**config.mk**
```make
export PLATFORM = ihp-sg13g2
export DESIGN_NAME = dispensador_bebida
export DESIGN_NICKNAME = d
export VERILOG_FILES = /design/src/rtl/dispensador_pkg.sv /design/src/rtl/dispensador_bebida_prescaler.sv /design/src/rtl/dispensador_bebida.sv
export SDC_FILE = /design/constraint.sdc
export NUM_CORES = 1
export LEC_CHECK = 0
export ABC_AREA = 1
export BUFFER_PORTS_ARGS = -buffer_cell sg13g2_buf_4
export CORE_ASPECT_RATIO = 1.2
export CORE_MARGIN = 25
export CORE_UTILIZATION = 45
export DETAILED_ROUTE_END_ITERATION = 16
export HOLD_SLACK_MARGIN = 0.12
export MAX_ROUTING_LAYER = Metal4
export PLACE_DENSITY = 0.65
export SYNTH_ARGS = -nofsm -noshare
export SYNTH_HDL_FRONTEND = slang
export SYNTH_SLANG_ARGS = --single-unit
```
**constraint.sdc**
```tcl
create_clock -name CLK -period 1.6 [get_ports CLK]
set_input_delay 0.16 -clock CLK [delete_from_list [all_inputs] [get_ports CLK]]
set_output_delay 0.16 -clock CLK [all_outputs]
set_load 0.02 [all_outputs]
```
**src/rtl/dispensador_pkg.sv**
```systemverilog
// dispensador_pkg
//   Shared definitions for the beverage dispenser sequencer:
//   - state encoding (also driven out on Etapa for display/debug)
//   - bit positions of the fields inside the Sel selection code
//   - base-drink codes carried in Sel[1:0]
//   - next_stage(): which valve stage follows a finished stage
package dispensador_pkg;

  typedef enum logic [2:0] {
    IDLE  = 3'd0,
    AGUA  = 3'd1,
    BASE  = 3'd2,
    LECHE = 3'd3,
    VAIN  = 3'd4,
    FIN   = 3'd5
  } state_t;

  localparam int SEL_BASE_LO = 0;
  localparam int SEL_BASE_HI = 1;
  localparam int SEL_LECHE   = 2;
  localparam int SEL_VAIN    = 3;

  localparam logic [1:0] BASE_AGUA = 2'b00;
  localparam logic [1:0] BASE_CAFE = 2'b01;
  localparam logic [1:0] BASE_TE   = 2'b10;

  // Stage order is fixed (water, base, milk, vanilla); unselected stages
  // are skipped. Water is always dispensed, so it never appears as a result.
  function automatic state_t next_stage(input state_t cur, input logic [3:0] sel);
    logic has_base;
    state_t nxt;
    has_base = (sel[SEL_BASE_HI:SEL_BASE_LO] == BASE_CAFE) ||
               (sel[SEL_BASE_HI:SEL_BASE_LO] == BASE_TE);
    nxt = FIN;
    case (cur)
      AGUA: begin
        if (has_base)            nxt = BASE;
        else if (sel[SEL_LECHE]) nxt = LECHE;
        else if (sel[SEL_VAIN])  nxt = VAIN;
        else                     nxt = FIN;
      end
      BASE: begin
        if (sel[SEL_LECHE])      nxt = LECHE;
        else if (sel[SEL_VAIN])  nxt = VAIN;
        else                     nxt = FIN;
      end
      LECHE: begin
        if (sel[SEL_VAIN])       nxt = VAIN;
        else                     nxt = FIN;
      end
      default:                   nxt = FIN;
    endcase
    return nxt;
  endfunction

endpackage

```
**src/rtl/dispensador_bebida_prescaler.sv**
```systemverilog
// prescaler_tick
//   Divides the system clock into "second" ticks.
//   Counts 0..TICK_DIV-1 and wraps; tick is high while the count reads
//   TICK_DIV-1. clr holds the count at 0 (used while the sequencer idles so
//   every drink starts on a fresh tick boundary).
// Ports:
//   CLK   in  system clock, rising edge
//   RESET in  synchronous, active-high reset
//   clr   in  synchronous clear
//   tick  out one-cycle pulse every TICK_DIV cycles
module prescaler_tick #(
  parameter int TICK_DIV = 10,
  parameter int CNT_W    = 8
) (
  input  logic CLK,
  input  logic RESET,
  input  logic clr,
  output logic tick
);

  localparam logic [CNT_W-1:0] LAST = CNT_W'(TICK_DIV - 1);

  logic [CNT_W-1:0] cnt;

  always_ff @(posedge CLK) begin
    if (RESET || clr) begin
      cnt <= '0;
    end else if (cnt == LAST) begin
      cnt <= '0;
    end else begin
      cnt <= cnt + CNT_W'(1);
    end
  end

  assign tick = (cnt == LAST);

endmodule

```
**src/rtl/dispensador_bebida.sv**
```systemverilog
// dispensador_bebida
//   Accepts a drink selection over a valid/ready handshake and sequences the
//   valves: water, base (coffee/tea), milk, vanilla. Each stage lasts
//   T_x ticks of the internal prescaler (T_x*TICK_DIV clock cycles).
//   Optional build macro: DISP_CANCEL_EN adds input Cancelar, which aborts
//   an active dispense (valves closed, Error pulse, back to IDLE).
// Ports:
//   CLK, RESET        clock and synchronous active-high reset
//   Sel[3:0]          [1:0] base (00 water, 01 coffee, 10 tea, 11 invalid),
//                     [2] milk, [3] vanilla
//   SelValid/SelReady selection handshake (ready only in IDLE)
//   VAgua..VVainilla  valve drives, at most one high
//   Ocupado           not IDLE
//   Listo             one-cycle pulse in FIN
//   Error             one-cycle pulse after invalid code (or cancel)
//   Etapa[2:0]        current state code
//   Cancelar          (DISP_CANCEL_EN only) abort request
//
// state | meaning
// IDLE  | waiting for a selection, SelReady high
// AGUA  | water valve open
// BASE  | coffee or tea valve open
// LECHE | milk valve open
// VAIN  | vanilla valve open
// FIN   | one cycle, Listo high
module dispensador_bebida
  import dispensador_pkg::*;
#(
  parameter int TICK_DIV = 10,
  parameter int T_AGUA   = 3,
  parameter int T_BASE   = 2,
  parameter int T_LECHE  = 2,
  parameter int T_VAIN   = 1,
  parameter int CNT_W    = 8
) (
  input  logic       CLK,
  input  logic       RESET,
  input  logic [3:0] Sel,
  input  logic       SelValid,
`ifdef DISP_CANCEL_EN
  input  logic       Cancelar,
`endif
  output logic       SelReady,
  output logic       VAgua,
  output logic       VCafe,
  output logic       VTe,
  output logic       VLeche,
  output logic       VVainilla,
  output logic       Ocupado,
  output logic       Listo,
  output logic       Error,
  output logic [2:0] Etapa
);

  state_t           state_q, state_d;
  logic [3:0]       sel_q;
  logic             accept;
  logic             err_d;
  logic             tick;
  logic [CNT_W-1:0] stage_cnt;
  logic [CNT_W-1:0] stage_last;
  logic             stage_done;
  logic             cancel;

  // Prescaler is held in reset while idle, so the first tick of a drink
  // lands TICK_DIV cycles after the accept edge.
  prescaler_tick #(
    .TICK_DIV(TICK_DIV),
    .CNT_W   (CNT_W)
  ) u_prescaler (
    .CLK  (CLK),
    .RESET(RESET),
    .clr  (state_q == IDLE),
    .tick (tick)
  );

`ifdef DISP_CANCEL_EN
  assign cancel = Cancelar && (state_q != IDLE);
`else
  assign cancel = 1'b0;
`endif

  always_comb begin
    stage_last = '0;
    case (state_q)
      AGUA:    stage_last = CNT_W'(T_AGUA - 1);
      BASE:    stage_last = CNT_W'(T_BASE - 1);
      LECHE:   stage_last = CNT_W'(T_LECHE - 1);
      VAIN:    stage_last = CNT_W'(T_VAIN - 1);
      default: stage_last = '0;
    endcase
  end

  assign stage_done = tick && (stage_cnt == stage_last);

  always_comb begin
    state_d = state_q;
    accept  = 1'b0;
    err_d   = 1'b0;
    case (state_q)
      IDLE: begin
        if (SelValid) begin
          accept = 1'b1;
          if (Sel[SEL_BASE_HI:SEL_BASE_LO] == 2'b11) err_d = 1'b1;
          else                                       state_d = AGUA;
        end
      end
      AGUA, BASE, LECHE, VAIN: begin
        if (stage_done) state_d = next_stage(state_q, sel_q);
      end
      FIN:     state_d = IDLE;
      default: state_d = IDLE;
    endcase
    if (cancel) begin
      state_d = IDLE;
      err_d   = 1'b1;
    end
  end

  always_ff @(posedge CLK) begin
    if (RESET) begin
      state_q <= IDLE;
      sel_q   <= '0;
    end else begin
      state_q <= state_d;
      if (accept) sel_q <= Sel;
    end
  end

  // Stage counter restarts on every state change, so each stage counts
  // its own ticks from zero.
  always_ff @(posedge CLK) begin
    if (RESET || (state_q == IDLE) || (state_q == FIN) || (state_d != state_q)) begin
      stage_cnt <= '0;
    end else if (tick) begin
      stage_cnt <= stage_cnt + CNT_W'(1);
    end
  end

  // Outputs are registered from the next state so they line up with state_q.
  always_ff @(posedge CLK) begin
    if (RESET) begin
      SelReady  <= 1'b1;
      VAgua     <= 1'b0;
      VCafe     <= 1'b0;
      VTe       <= 1'b0;
      VLeche    <= 1'b0;
      VVainilla <= 1'b0;
      Ocupado   <= 1'b0;
      Listo     <= 1'b0;
      Error     <= 1'b0;
    end else begin
      SelReady  <= (state_d == IDLE);
      VAgua     <= (state_d == AGUA);
      VCafe     <= (state_d == BASE) && (sel_q[SEL_BASE_HI:SEL_BASE_LO] == BASE_CAFE);
      VTe       <= (state_d == BASE) && (sel_q[SEL_BASE_HI:SEL_BASE_LO] == BASE_TE);
      VLeche    <= (state_d == LECHE);
      VVainilla <= (state_d == VAIN);
      Ocupado   <= (state_d != IDLE);
      Listo     <= (state_d == FIN);
      Error     <= err_d;
    end
  end

  assign Etapa = state_q;

endmodule

```
## After elaboration in Yosys (flattened, before gate mapping)

Cells that the tools add are included.

- Flip-flop bits (word level): 32

- Add/sub/neg operators: 2
- Eq/ne operators: 16
- Muxes and demuxes: 12
- Bitwise operators: 2
- Reduce and logical (&&, ||, !) cells: 14

Operator list:

| cell | count |
|---|---|
| adder 8 x 1 -> 8 bit (second input constant) | 2 |
| 2-to-1 mux 3 bit | 5 |
| equality test 3 x 2 -> 1 bit (second input constant) | 4 |
| equality test 3 bit (second input constant) | 4 |
| one-hot mux 3 bit (3 select lines) | 1 |
| equality test 8 x 4 -> 1 bit (second input constant) | 1 |
| equality test 8 bit | 1 |
| equality test 3 x 1 -> 1 bit (second input constant) | 2 |
| logical NOT 3 bit | 2 |
| one-hot mux 3 bit (2 select lines) | 1 |
| equality test 2 bit (second input constant) | 2 |
| logical OR 1 bit | 4 |
| 2-to-1 mux 1 bit | 4 |
| one-hot mux 2 bit (2 select lines) | 1 |
| OR reduction 2 bit | 2 |
| OR reduction 4 bit | 1 |
| logical AND 1 bit | 3 |
| != test 3 bit | 1 |
| nonzero test 3 bit | 1 |
| OR reduction 3 bit | 1 |
| equality test 2 x 1 -> 1 bit (second input constant) | 1 |
| inverter 1 bit | 2 |

## Longest topological paths before layout

Gate-level depths: netlist (run 1).

- Depth after elaboration: 9
- Depth in mapped cells: 12

## Cells and area by module

A second synthesis (run 1) with hierarchy kept.

- Cells, all modules: 201
- Area total of the unflattened synthesis: 3039.1 um^2

Modules (own cells, without submodules):

| module | instances | cells an instance | area each (um^2) |
|---|---|---|---|
| dispensador_bebida | 1 | 156 | 2335.1 |
| prescaler_tick | 1 | 45 | 704.0 |

## Worst setup path after synthesis (run 1)

No wires, ideal clock.

- Path kind: reg-to-reg
- Start: reg state_q[2] (netlist: Etapa[2])
- End: reg stage_cnt[0]
- Setup time: 0.124 ns
- Arrival time: 1.035 ns
- Required time: 1.476 ns
- Slack: 0.441 ns
- Stages on the path, launching flop included: 13
- Period minus slack after synthesis: 1.159 ns
- Cells stage by stage: dfrbpq_1 inv_2 nand2_1 nand2_1 nand2_1 nand2_2 nor2_2 nand2_1 nand3_1 nand2_2 nand2_2 nand2_2 nor2b_1

- Cells in the longest elaborated chain, start to end: 9

RTL lines:

| item | RTL line | source |
|---|---|---|
| start, declared | dispensador_bebida.sv:55 | `state_t state_q, state_d;` |
| start signal, assigned | dispensador_bebida.sv:125 | `state_q <= state_d;` |
| equality test 3 x 2 -> 1 bit | dispensador_pkg.sv:35, dispensador_bebida.sv:85, dispensador_bebida.sv:100 |  |
| OR reduction 2 bit (no line) | - |  |
| one-hot mux 2 bit (2 select lines) | dispensador_bebida.sv:85 | `case (state_q)` |
| equality test 8 bit | dispensador_bebida.sv:94 | `assign stage_done = tick && (stage_cnt == stage_last);` |
| logical AND 1 bit | dispensador_bebida.sv:94 |  |
| 2-to-1 mux 3 bit | dispensador_bebida.sv:109 | `if (stage_done) state_d = next_stage(state_q, sel_q);` |
| one-hot mux 3 bit (2 select lines) | dispensador_bebida.sv:100 | `case (state_q)` |
| != test 3 bit | dispensador_bebida.sv:133 | `if (RESET \|\| (state_q == IDLE) \|\| (state_q == FIN) \|\| (state_d != state_q)) begin` |
| logical OR 1 bit (*) | dispensador_bebida.sv:133 |  |
| end signal, assigned | dispensador_bebida.sv:136 | `stage_cnt <= stage_cnt + CNT_W'(1);` |
| end, declared | dispensador_bebida.sv:60 | `logic [CNT_W-1:0] stage_cnt;` |

Mark *: on every way between the ends. The rest lies on a longest branch, timed or not.
A chain may end at the register's enable or synchronous reset.

## Worst setup path after layout (run 1)

- Start: reg state_q[2] (netlist: Etapa[2])
- End: reg stage_cnt[7]

The elaborated chain is that of the path after synthesis.

==> results of run 1 <==
## layer usage
| layer | vias up | routed length [um] | GRT usage [%] |
|---|---|---|---|
| Metal4 | 0 | 42 | 0 |
| Metal3 | 10 | 1851 | 5.644 |
| Metal2 | 534 | 2720 | 11.11 |
| Metal1 | 742 | - | - |
| Metal5 | - | 0 | - |
## cell type report
type,instances,area (um^2),share of cell area (%)
clock buffers,9,130.6,3.586
multi-input cells,139,1223,33.57
flip-flops and latches,32,1568,43.03
repair buffers,24,350.2,9.612
tie cells,32,232.2,6.374
inverters,25,139.7,3.835
## power groups by stage
stage                     Combinational (W)  Clock, W  Sequential (W)
after global placement            0.0000757         0         0.00111
after floorplan                   0.0000436         0         0.00112
final                             0.0000833  0.000385         0.00110
after detailed placement          0.0000750         0         0.00111
after CTS                         0.0000799  0.000404         0.00110
after global routing              0.0000941  0.000438         0.00110
## kinds of logic after synthesis
logic type,synth area share [%]
XOR/XNOR,4.436
flip-flops,53.23
AO/OA/AOI/OAI,4.744
other,0.2465
AND/OR/NAND/NOR,32.35
buffers and inverters,4.991
## through the flow
stage,instance area [um^2],cells,setup slack [ns],hold slack (ns),total power (W)
3_5_place_dp,3431,247,0.2266,0.2763,0.001190
4_1_cts,3611,259,0.2092,0.1256,0.001586
5_1_grt,3643,261,0.02019,0.2326,0.001635
2_1_floorplan,3170,229,0.4413,0.2127,0.001161
6_report,3643,261,0.2075,0.2140,0.001572
3_3_place_gp,3431,247,0.2100,0.2748,0.001190
## layout by cell type (no fill, tap or decap), drive strengths merged
| cell type | n |
|---|---|
| nand2 | 40 |
| inv | 25 |
| nor4 | 1 |
| nor3 | 11 |
| xor2 | 1 |
| nand2b | 1 |
| nor2 | 30 |
| and3 | 1 |
| o21ai | 6 |
| tiehi | 32 |
| nor2b | 17 |
| buf | 28 |
| nand3 | 13 |
| a21oi | 8 |
| xnor2 | 8 |
| dfrbpq | 32 |
| dlygate4sd3 | 5 |
| a21o | 1 |
| nand4 | 1 |
## worst paths after layout
| check | startpoint | endpoint | slack [ns] |
|---|---|---|---|
| setup / recovery | Etapa[2] | stage_cnt[7] | 0.21 |
| hold / removal | SelValid | sel_q[0] | 0.21 |
| setup reg to reg | Etapa[2] | stage_cnt[7] | 0.21 |
| hold reg to reg | u_prescaler.cnt[0] | u_prescaler.cnt[0] | 0.28 |
## sequential cells by signal (all words and copies together) (netlist names), 3 cells and up
register,flops
Etapa,3
sel_q,4
stage_cnt,8
u_prescaler.cnt,8
## critical path, stage by stage (launching register included)
cell      delay (ns)
dfrbpq_1        0.26
inv_2           0.11
nand2_1         0.12
nand2_1         0.07
nand2_1         0.06
nand2_2         0.06
nor2_2          0.09
nand2_1         0.06
nand3_1         0.05
nand2_2         0.13
nand2_2         0.06
nand2_2         0.11
nor2b_1         0.07
==> run metrics, run 1 <==
Final Cycle Share=87.03%; Worst EP arrival=1.49 ns; final WL=4.614 mm; CTS tree=built; Clk Latency, worst-skew pair=0.22 ns; CTS resizes=0; initial antenna violation count=0; Worst Hold Class=input port to register; first-pass GRT wire length=7.509 mm; Slew headroom=91.79%; Distinct cells, synth=22; Seq pwr share=70.2%; setup violators final=0; Clk pin slew, worst setup/hold paths=0.04 ns; mean routed wirelength per cell=17.68 um; # nets final=270; starting DRC count in detailed routing=106; average size of a mapped cell=14.87 um^2; io pins=19; Final Skew=0.007188 ns; FF+latch count, synth=32; pin count of the biggest net entering global routing=9; hold buffers post-CTS=3; H-tree depth=3; RSZ-0062 raised after global routing=false; status=finished, final reports clean; drt pass-1 iters=4; CTS sink count=32; # Post-CTS Setup Buffers=0; row count=23; setup tns final=0 ns; combinational share of power=5.3%; die width=123.8 um; Detail Placement HPWL=3.568 mm; maximum fanout along the worst path=8; Port Buf Inserts=18; worst endpoint required time=1.69 ns; Die ar.=0.01717 mm^2; Ant. Diodes=0; GRT overflow=0; share of layout cells above drive strength 1=14.18%; routed vias=1286; Fin. Hold Viols=0; Max VDD drop=3.644 mV; Starting Density=46.42%; yosys warns=1; clock tree buffer depth=2; gp weighted congestion=0.5753; top cells by area, synth=dfrbpq_1 53%, nand2_1 8.9%, nor2_1 6.7%, nor2b_1 4.9%, inv_1 4.3%; filler instances=368; n_taps=0; area grow syn2layout=23.72%; switching part of the total=14.95%; Tmin final=1.392 ns; Reg2Reg Depth=12; post-route ant nets=0; static leakage=181.4 nW; hold depth=4; top-area cell type share of the netlist area=53.23%; Commonest cells post-synth=36 x nand2_1, 32 x dfrbpq_1, 27 x nor2_1; Vias per Instance=4.927; Layout Utilization=57.44%; vias in the first global route=1266; Die Ht=138.6 um; Crit Path Category=register to register; Clock Power Share=24.5%; Least-Margin Pin Slew=0.2058 ns; Max Fclk=718.1 MHz; P_sw=0.0002349 W; ys flop type=dfrbpq_1; Mapped Cells=198; pins over their fanout limit=0; cts bufs inserted=9; pwr dens=431.4 mW/mm^2; Maximum Capacitance Violations=0; most numerous cell in the Yosys netlist=nand2_1; Worst Setup Start Kind=register; CP endpoint kind=register; Post-Syn Area=0.002945 mm^2; Max Slew Vio Count=0; cell-internal power=0.001337 W; DRC Markers=0; Tot GR Track Use=5.591%; Clock Tree Root=buf_4; Yosys top cell by area=dfrbpq_1; post-synthesis sequential area ratio=53.23%; Core ar.=0.006343 mm^2
Power figures use the tool's default switching activity.
==> inputs of run 2 (changes only) <==
--- a/config.mk
+++ b/config.mk
@@ -9,11 +9,9 @@
 export BUFFER_PORTS_ARGS = -buffer_cell sg13g2_buf_4
 export CORE_ASPECT_RATIO = 1.2
 export CORE_MARGIN = 25
-export CORE_UTILIZATION = 45
+export CORE_UTILIZATION = 40
 export DETAILED_ROUTE_END_ITERATION = 16
 export HOLD_SLACK_MARGIN = 0.12
-export MAX_ROUTING_LAYER = Metal4
-export PLACE_DENSITY = 0.65
 export SYNTH_ARGS = -nofsm -noshare
 export SYNTH_HDL_FRONTEND = slang
 export SYNTH_SLANG_ARGS = --single-unit
==> constraint.sdc (replaced) <==
create_clock -name CLK -period 1.3 [get_ports CLK]
set_input_delay 0.13 -clock CLK [delete_from_list [all_inputs] [get_ports CLK]]
set_output_delay 0.13 -clock CLK [all_outputs]
set_load 0.02 [all_outputs]
==> run metrics, run 2 (synthesized netlist as in run 1, its figures left out) <==
Ant. Diodes=0; Clock Tree Root=buf_4; CP endpoint kind=register; starting DRC count in detailed routing=35; P_sw=0.0002958 W; Fin. Hold Viols=0; DRC Markers=0; drt pass-1 iters=4; H-tree depth=3; pins over their fanout limit=0; n_taps=0; RSZ-0062 raised after global routing=true; GRT overflow=0; Regs by FF count=stage_cnt: 8 flops, u_prescaler.cnt: 8 flops, sel_q: 4 flops; Final Skew=0.005796 ns; commonest non-fill, non-tap cell in the layout=tiehi; CTS tree=built; Vias per Instance=4.877; Detail Placement HPWL=3.744 mm; final WL=4.924 mm; Clock Power Share=24.3%; Maximum Capacitance Violations=0; initial antenna violation count=0; filler instances=413; maximum fanout along the worst path=8; gp weighted congestion=0.4751; first-pass GRT wire length=8.006 mm; WHS=0.3176 ns; switching part of the total=15.16%; Layout Utilization=55.81%; Slew headroom=91.72%; vias in the first global route=1340; Worst EP arrival=1.31 ns; Tot GR Track Use=4.135%; cts bufs inserted=9; Core ar.=0.007054 mm^2; Starting Density=41.74%; Final Cycle Share=93.93%; routed vias=1385; Tmin final=1.221 ns; Die Ht=144.0 um; final instance area=0.003937 mm^2; GR Util Metal4=0%; static leakage=212.2 nW; Area after DPL=0.003513 mm^2; Max VDD drop=9.168 mV; # nets final=293; pin count of the biggest net entering global routing=9; CTS sink count=32; combinational share of power=6.0%; worst endpoint required time=1.39 ns; Die ar.=0.01848 mm^2; mean routed wirelength per cell=17.34 um; io pins=19; pwr dens=495.4 mW/mm^2; post-route ant nets=0; setup violators final=0; Power, Total=0.001951 W; status=finished, final reports clean; Clk pin slew, worst setup/hold paths=0.04 ns; Metal3 Track Usage GR=5.830%; Least-Margin Pin Slew=0.2077 ns; clock tree buffer depth=2; GRT Max-Usage Layer=Metal2; Crit Path Category=register to register; cell-internal power=0.001655 W; Port Buf Inserts=18; area grow syn2layout=33.70%; die width=128.3 um; Clk Latency, worst-skew pair=0.22 ns; row count=24; Seq pwr share=69.6%; share of layout cells above drive strength 1=25.70%; Worst Setup Start Kind=register; Max Fclk=818.9 MHz; setup tns final=0 ns; Max Slew Vio Count=0; most frequent cells in the layout=32 x tiehi, 27 x dfrbpq_1, 27 x nand2_1, 27 x buf_4, 20 x inv_1; Worst Hold Class=input port to register; Metal2 Use GR=11.37%
-- run 2: cell types whose count changed in the layout (fill, tap and decap cells not counted), moves of 5 or more --
cell      change
dfrbpq_1      -5
nand2_2       +9
nor2_2        +9
nand2_1       -9
dfrbpq_2      +5
nor2_1        -9
buf_1        +18
-- run 2: final cells by class --
| class | count | area, um^2 | area share, % |
|---|---|---|---|
| tie | 32 | 232.2 | 5.899 |
| timing repair buffer | 47 | 533.4 | 13.55 |
| inverter | 25 | 145.2 | 3.687 |
| sequential | 32 | 1577 | 40.05 |
| multi-input combinational | 139 | 1319 | 33.50 |
| clock buffer | 9 | 130.6 | 3.318 |
-- run 2: worst max-delay path, cell delays in order, from the launching register on --
cell      delay, ns
dfrbpq_2       0.20
buf_1          0.08
nand3_1        0.11
nand2_1        0.05
nand3_1        0.09
nor2_2         0.11
nand2_2        0.06
nand3_1        0.07
nand2_2        0.09
nand2_2        0.04
nand2_2        0.12
nor2b_1        0.08
-- run 2: timing repair --
item / CTS / global route
gates resized for setup: 2 / 33
setup buffers: 2 / 10
setup endpoints to repair: 8 / 20
endpoints found under the hold margin: 8 / 0
pin swaps: 0 / 14
hold buffers: 6 / 0
-- run 2: through the flow --
| step | instances | setup slack (ns) |
|---|---|---|
| after CTS | 275 | 0.03400 |
| after global routing | 284 | -0.03612 |
| after detailed placement | 258 | -0.01315 |
| after floorplan | 229 | 0.1413 |
| after global placement | 258 | -0.002267 |
| final | 284 | 0.07890 |
-- run 2: path summary, 6_finish.rpt --
check | startpoint | endpoint | slack [ns] | cells past startpoint
min | SelValid | sel_q[0] | 0.32 | 4
min reg2reg | sel_q[3] | sel_q[3] | 0.32 | 2
max | Etapa[0] | stage_cnt[5] | 0.08 | 11
max reg2reg | Etapa[0] | stage_cnt[5] | 0.08 | 11
-- run 2: layer usage --
metal   share of wire [%]  vias up  routed length (um)
Metal5               0.12        -                   6
Metal4                3.9        2                 191
Metal3                 38       28                1884
Metal2                 58      559                2842
Metal1                  -      796                   -
-- run 2: power groups by stage --
| stage | clock network, W | logic [W] | registers (W) |
|---|---|---|---|
| CTS | 0.000495 | 0.000111 | 0.00136 |
| finish | 0.000475 | 0.000117 | 0.00136 |
| floorplan | 0 | 0.0000536 | 0.00138 |
| global route | 0.000534 | 0.000132 | 0.00136 |
| global placement | 0 | 0.0000966 | 0.00137 |
| detailed placement | 0 | 0.0000974 | 0.00137 |
==> inputs of run 3 (changes only) <==
--- a/config.mk
+++ b/config.mk
@@ -5,10 +5,9 @@
 export SDC_FILE = /design/constraint.sdc
 export NUM_CORES = 1
 export LEC_CHECK = 0
-export ABC_AREA = 1
+export ABC_AREA = 0
 export BUFFER_PORTS_ARGS = -buffer_cell sg13g2_buf_4
 export CORE_ASPECT_RATIO = 1.2
-export CORE_MARGIN = 25
 export CORE_UTILIZATION = 40
 export DETAILED_ROUTE_END_ITERATION = 16
 export HOLD_SLACK_MARGIN = 0.12
==> run metrics, run 3 <==
static leakage=207.9 nW; Max Slew Vio Count=0; Worst path max stage delay=0.18 ns; cts bufs inserted=9; status=complete, but fails checks; share of layout cells above drive strength 1=18.38%; Layout Utilization=56.14%; routed vias=1342; Least-Margin Pin Slew=0.1896 ns; Core ar.=0.007098 mm^2; most frequent cells in the layout=36 x buf_1, 32 x tiehi, 30 x dfrbpq_1; Crit path buffers/inverters=3; Mapped Cells=177; Ant. Diodes=0; drt pass-1 iters=4; critical path depth=9; n_taps=0; mean routed wirelength per cell=17.27 um; post-synthesis mux area share=0.6711%; xor/xnor share of the synthesized area=9.274%; post-route ant nets=0; Post-Syn Area=0.002974 mm^2; failing checks=setup timing; vias in the first global route=1420; Max VDD drop=2.852 mV; most numerous cell in the Yosys netlist=dfrbpq_1; CTS tree=built; H-tree depth=3; # nets final=275; area grow syn2layout=33.98%; Regs by FF count=stage_cnt: 8 flops, u_prescaler.cnt: 8 flops, sel_q: 4 flops; FF+latch count, synth=32; pwr dens=514.2 mW/mm^2; filler instances=421; largest family of logic cells by synthesized area=simple AND/OR/NAND/NOR gates; Setup WS pre-CTS=-0.1294 ns; Max Fclk=741.1 MHz; Commonest cells post-synth=32 x dfrbpq_1, 20 x nand2_1, 19 x nor2_1; GRT overflow=0; average size of a mapped cell=16.80 um^2; pins over their fanout limit=0; Detail Placement HPWL=3.538 mm; simple-gate portion of the synthesized area=25.99%; CP max stage cell=dfrbpq_2; Tmin final=1.349 ns; Die Ht=129.5 um; Distinct cells, synth=31; Seq. cell area=0.001571 mm^2; Fin. Hold Viols=0; hold depth=3; Port Buf Inserts=18; die width=113.7 um; top cells by area, synth=dfrbpq_1 53%, xnor2_1 5.9%, nand2_1 4.9%, nor2_1 4.6%, xor2_1 3.4%; Final Cycle Share=103.8%; Clk Latency, worst-skew pair=0.22 ns; Worst Setup Start Kind=register; Vias per Instance=4.934; commonest non-fill, non-tap cell in the layout=buf_1; Slew headroom=92.44%; cell mode on critical path=nor4_2; DRT Metal2 WL=2.728 mm; clock tree buffer depth=2; Final Skew=0.004829 ns; RSZ-0062 raised after global routing=true; Yosys top cell by area=dfrbpq_1; Starting Density=41.90%; Tot GR Track Use=5.073%; post-synthesis sequential area ratio=52.72%; worst endpoint required time=1.40 ns; top-area cell type share of the netlist area=52.72%; routed wl Metal3=1.917 mm; Reg2Reg Depth=9; setup ws final=-0.04928 ns; ys flop type=dfrbpq_1; CTS sink count=32; setup violators final=12; maximum fanout along the worst path=8; initial antenna violation count=0; WHS=0.1346 ns; Multi-input gate area=0.001319 mm^2; yosys warns=1; Worst EP arrival=1.45 ns; starting DRC count in detailed routing=117; io pins=19; first-pass GRT wire length=8.028 mm; Metal4 WL post-DR=52 um; gp weighted congestion=0.4759; row count=24; final WL=4.698 mm; compound-cell area share of the yosys netlist=5.857%; pin count of the biggest net entering global routing=9; Clock Tree Root=buf_4; cells along the critical path=nor2b_2 -> nand4_1 -> buf_1 -> nor4_2 -> buf_2 -> nand3_1 -> a221oi_1 -> buf_4 -> nor4_2; Die ar.=0.01472 mm^2; delay-heaviest family, CP=simple AND/OR/NAND/NOR gates; DRC Markers=0; CP endpoint kind=register; Clk pin slew, worst setup/hold paths=0.04 ns; Worst Hold Class=input port to register; Crit Path Category=register to register; Maximum Capacitance Violations=0; Highest Signal Layer=Metal4
==> run 3: kinds of logic (layout without fill, tap and decap cells) <==
| family | after synthesis | in the layout |
|---|---|---|
| buf+inv | 21 | 85 |
| other cells | 1 | 32 |
| mux | 1 | 1 |
| simple gates | 86 | 86 |
| flops | 32 | 32 |
| xor+xnor | 19 | 19 |
| compound gates | 17 | 17 |
==> run 3: area by class of cell <==
class	count	area share [%]
clock buffer	15	4.372
sequential	32	39.44
tie	32	5.829
inverter	11	1.503
multi-input combinational	123	33.11
timing repair buffer	59	15.76
==> run 3: worst paths after layout <==
path | startpoint | to | slack [ns]
worst min register to register | sel_q[1] | VCafe | 0.32
worst max-delay path | u_prescaler.cnt[0] | stage_cnt[0] | -0.05
worst max register to register | u_prescaler.cnt[0] | stage_cnt[0] | -0.05
worst min-delay path | SelValid | Error | 0.13
==> run 3: worst min-delay path, delay by kind of cell <==
kind / cells / cell delay (ns)
buffers and inverters: 1 / 0.06
AND/OR/NAND/NOR: 2 / 0.14
==> run 3: report_power, final <==
part           internal, W  total [W]  switching [W]
clock network     0.000304   0.000546       0.000242
logic            0.0000628   0.000139      0.0000765
registers          0.00135    0.00136     0.00000981
total              0.00172    0.00205       0.000328
==> run 3: stage by stage <==
stage                     cell area, um^2  total power (W)  instances  setup TNS (ns)
after CTS                            3917         0.002060        271         -0.6592
after global placement               3602         0.001499        247         -0.4348
final                                3984         0.002049        272         -0.4950
after detailed placement             3602         0.001499        247         -0.7736
after floorplan                      3224         0.001458        208        -0.04747
after global routing                 3984         0.002136        272          -2.750
==> run 3: what timing repair did <==
| action | 4_1_cts | 5_1_grt |
|---|---|---|
| endpoints found under the hold margin | 8 | 0 |
| setup buffers | 3 | 1 |
| setup endpoints to repair | 16 | 17 |
| gates resized for setup | 4 | 8 |
| pin swaps | 8 | 3 |
| hold buffers | 6 | 0 |
==> run 3: per-layer routing <==
layer / vias up / GRT usage [%]
Metal5: - / 0
Metal4: 0 / 0
Metal3: 15 / 7.582
Metal2: 558 / 13.41
Metal1: 769 / -
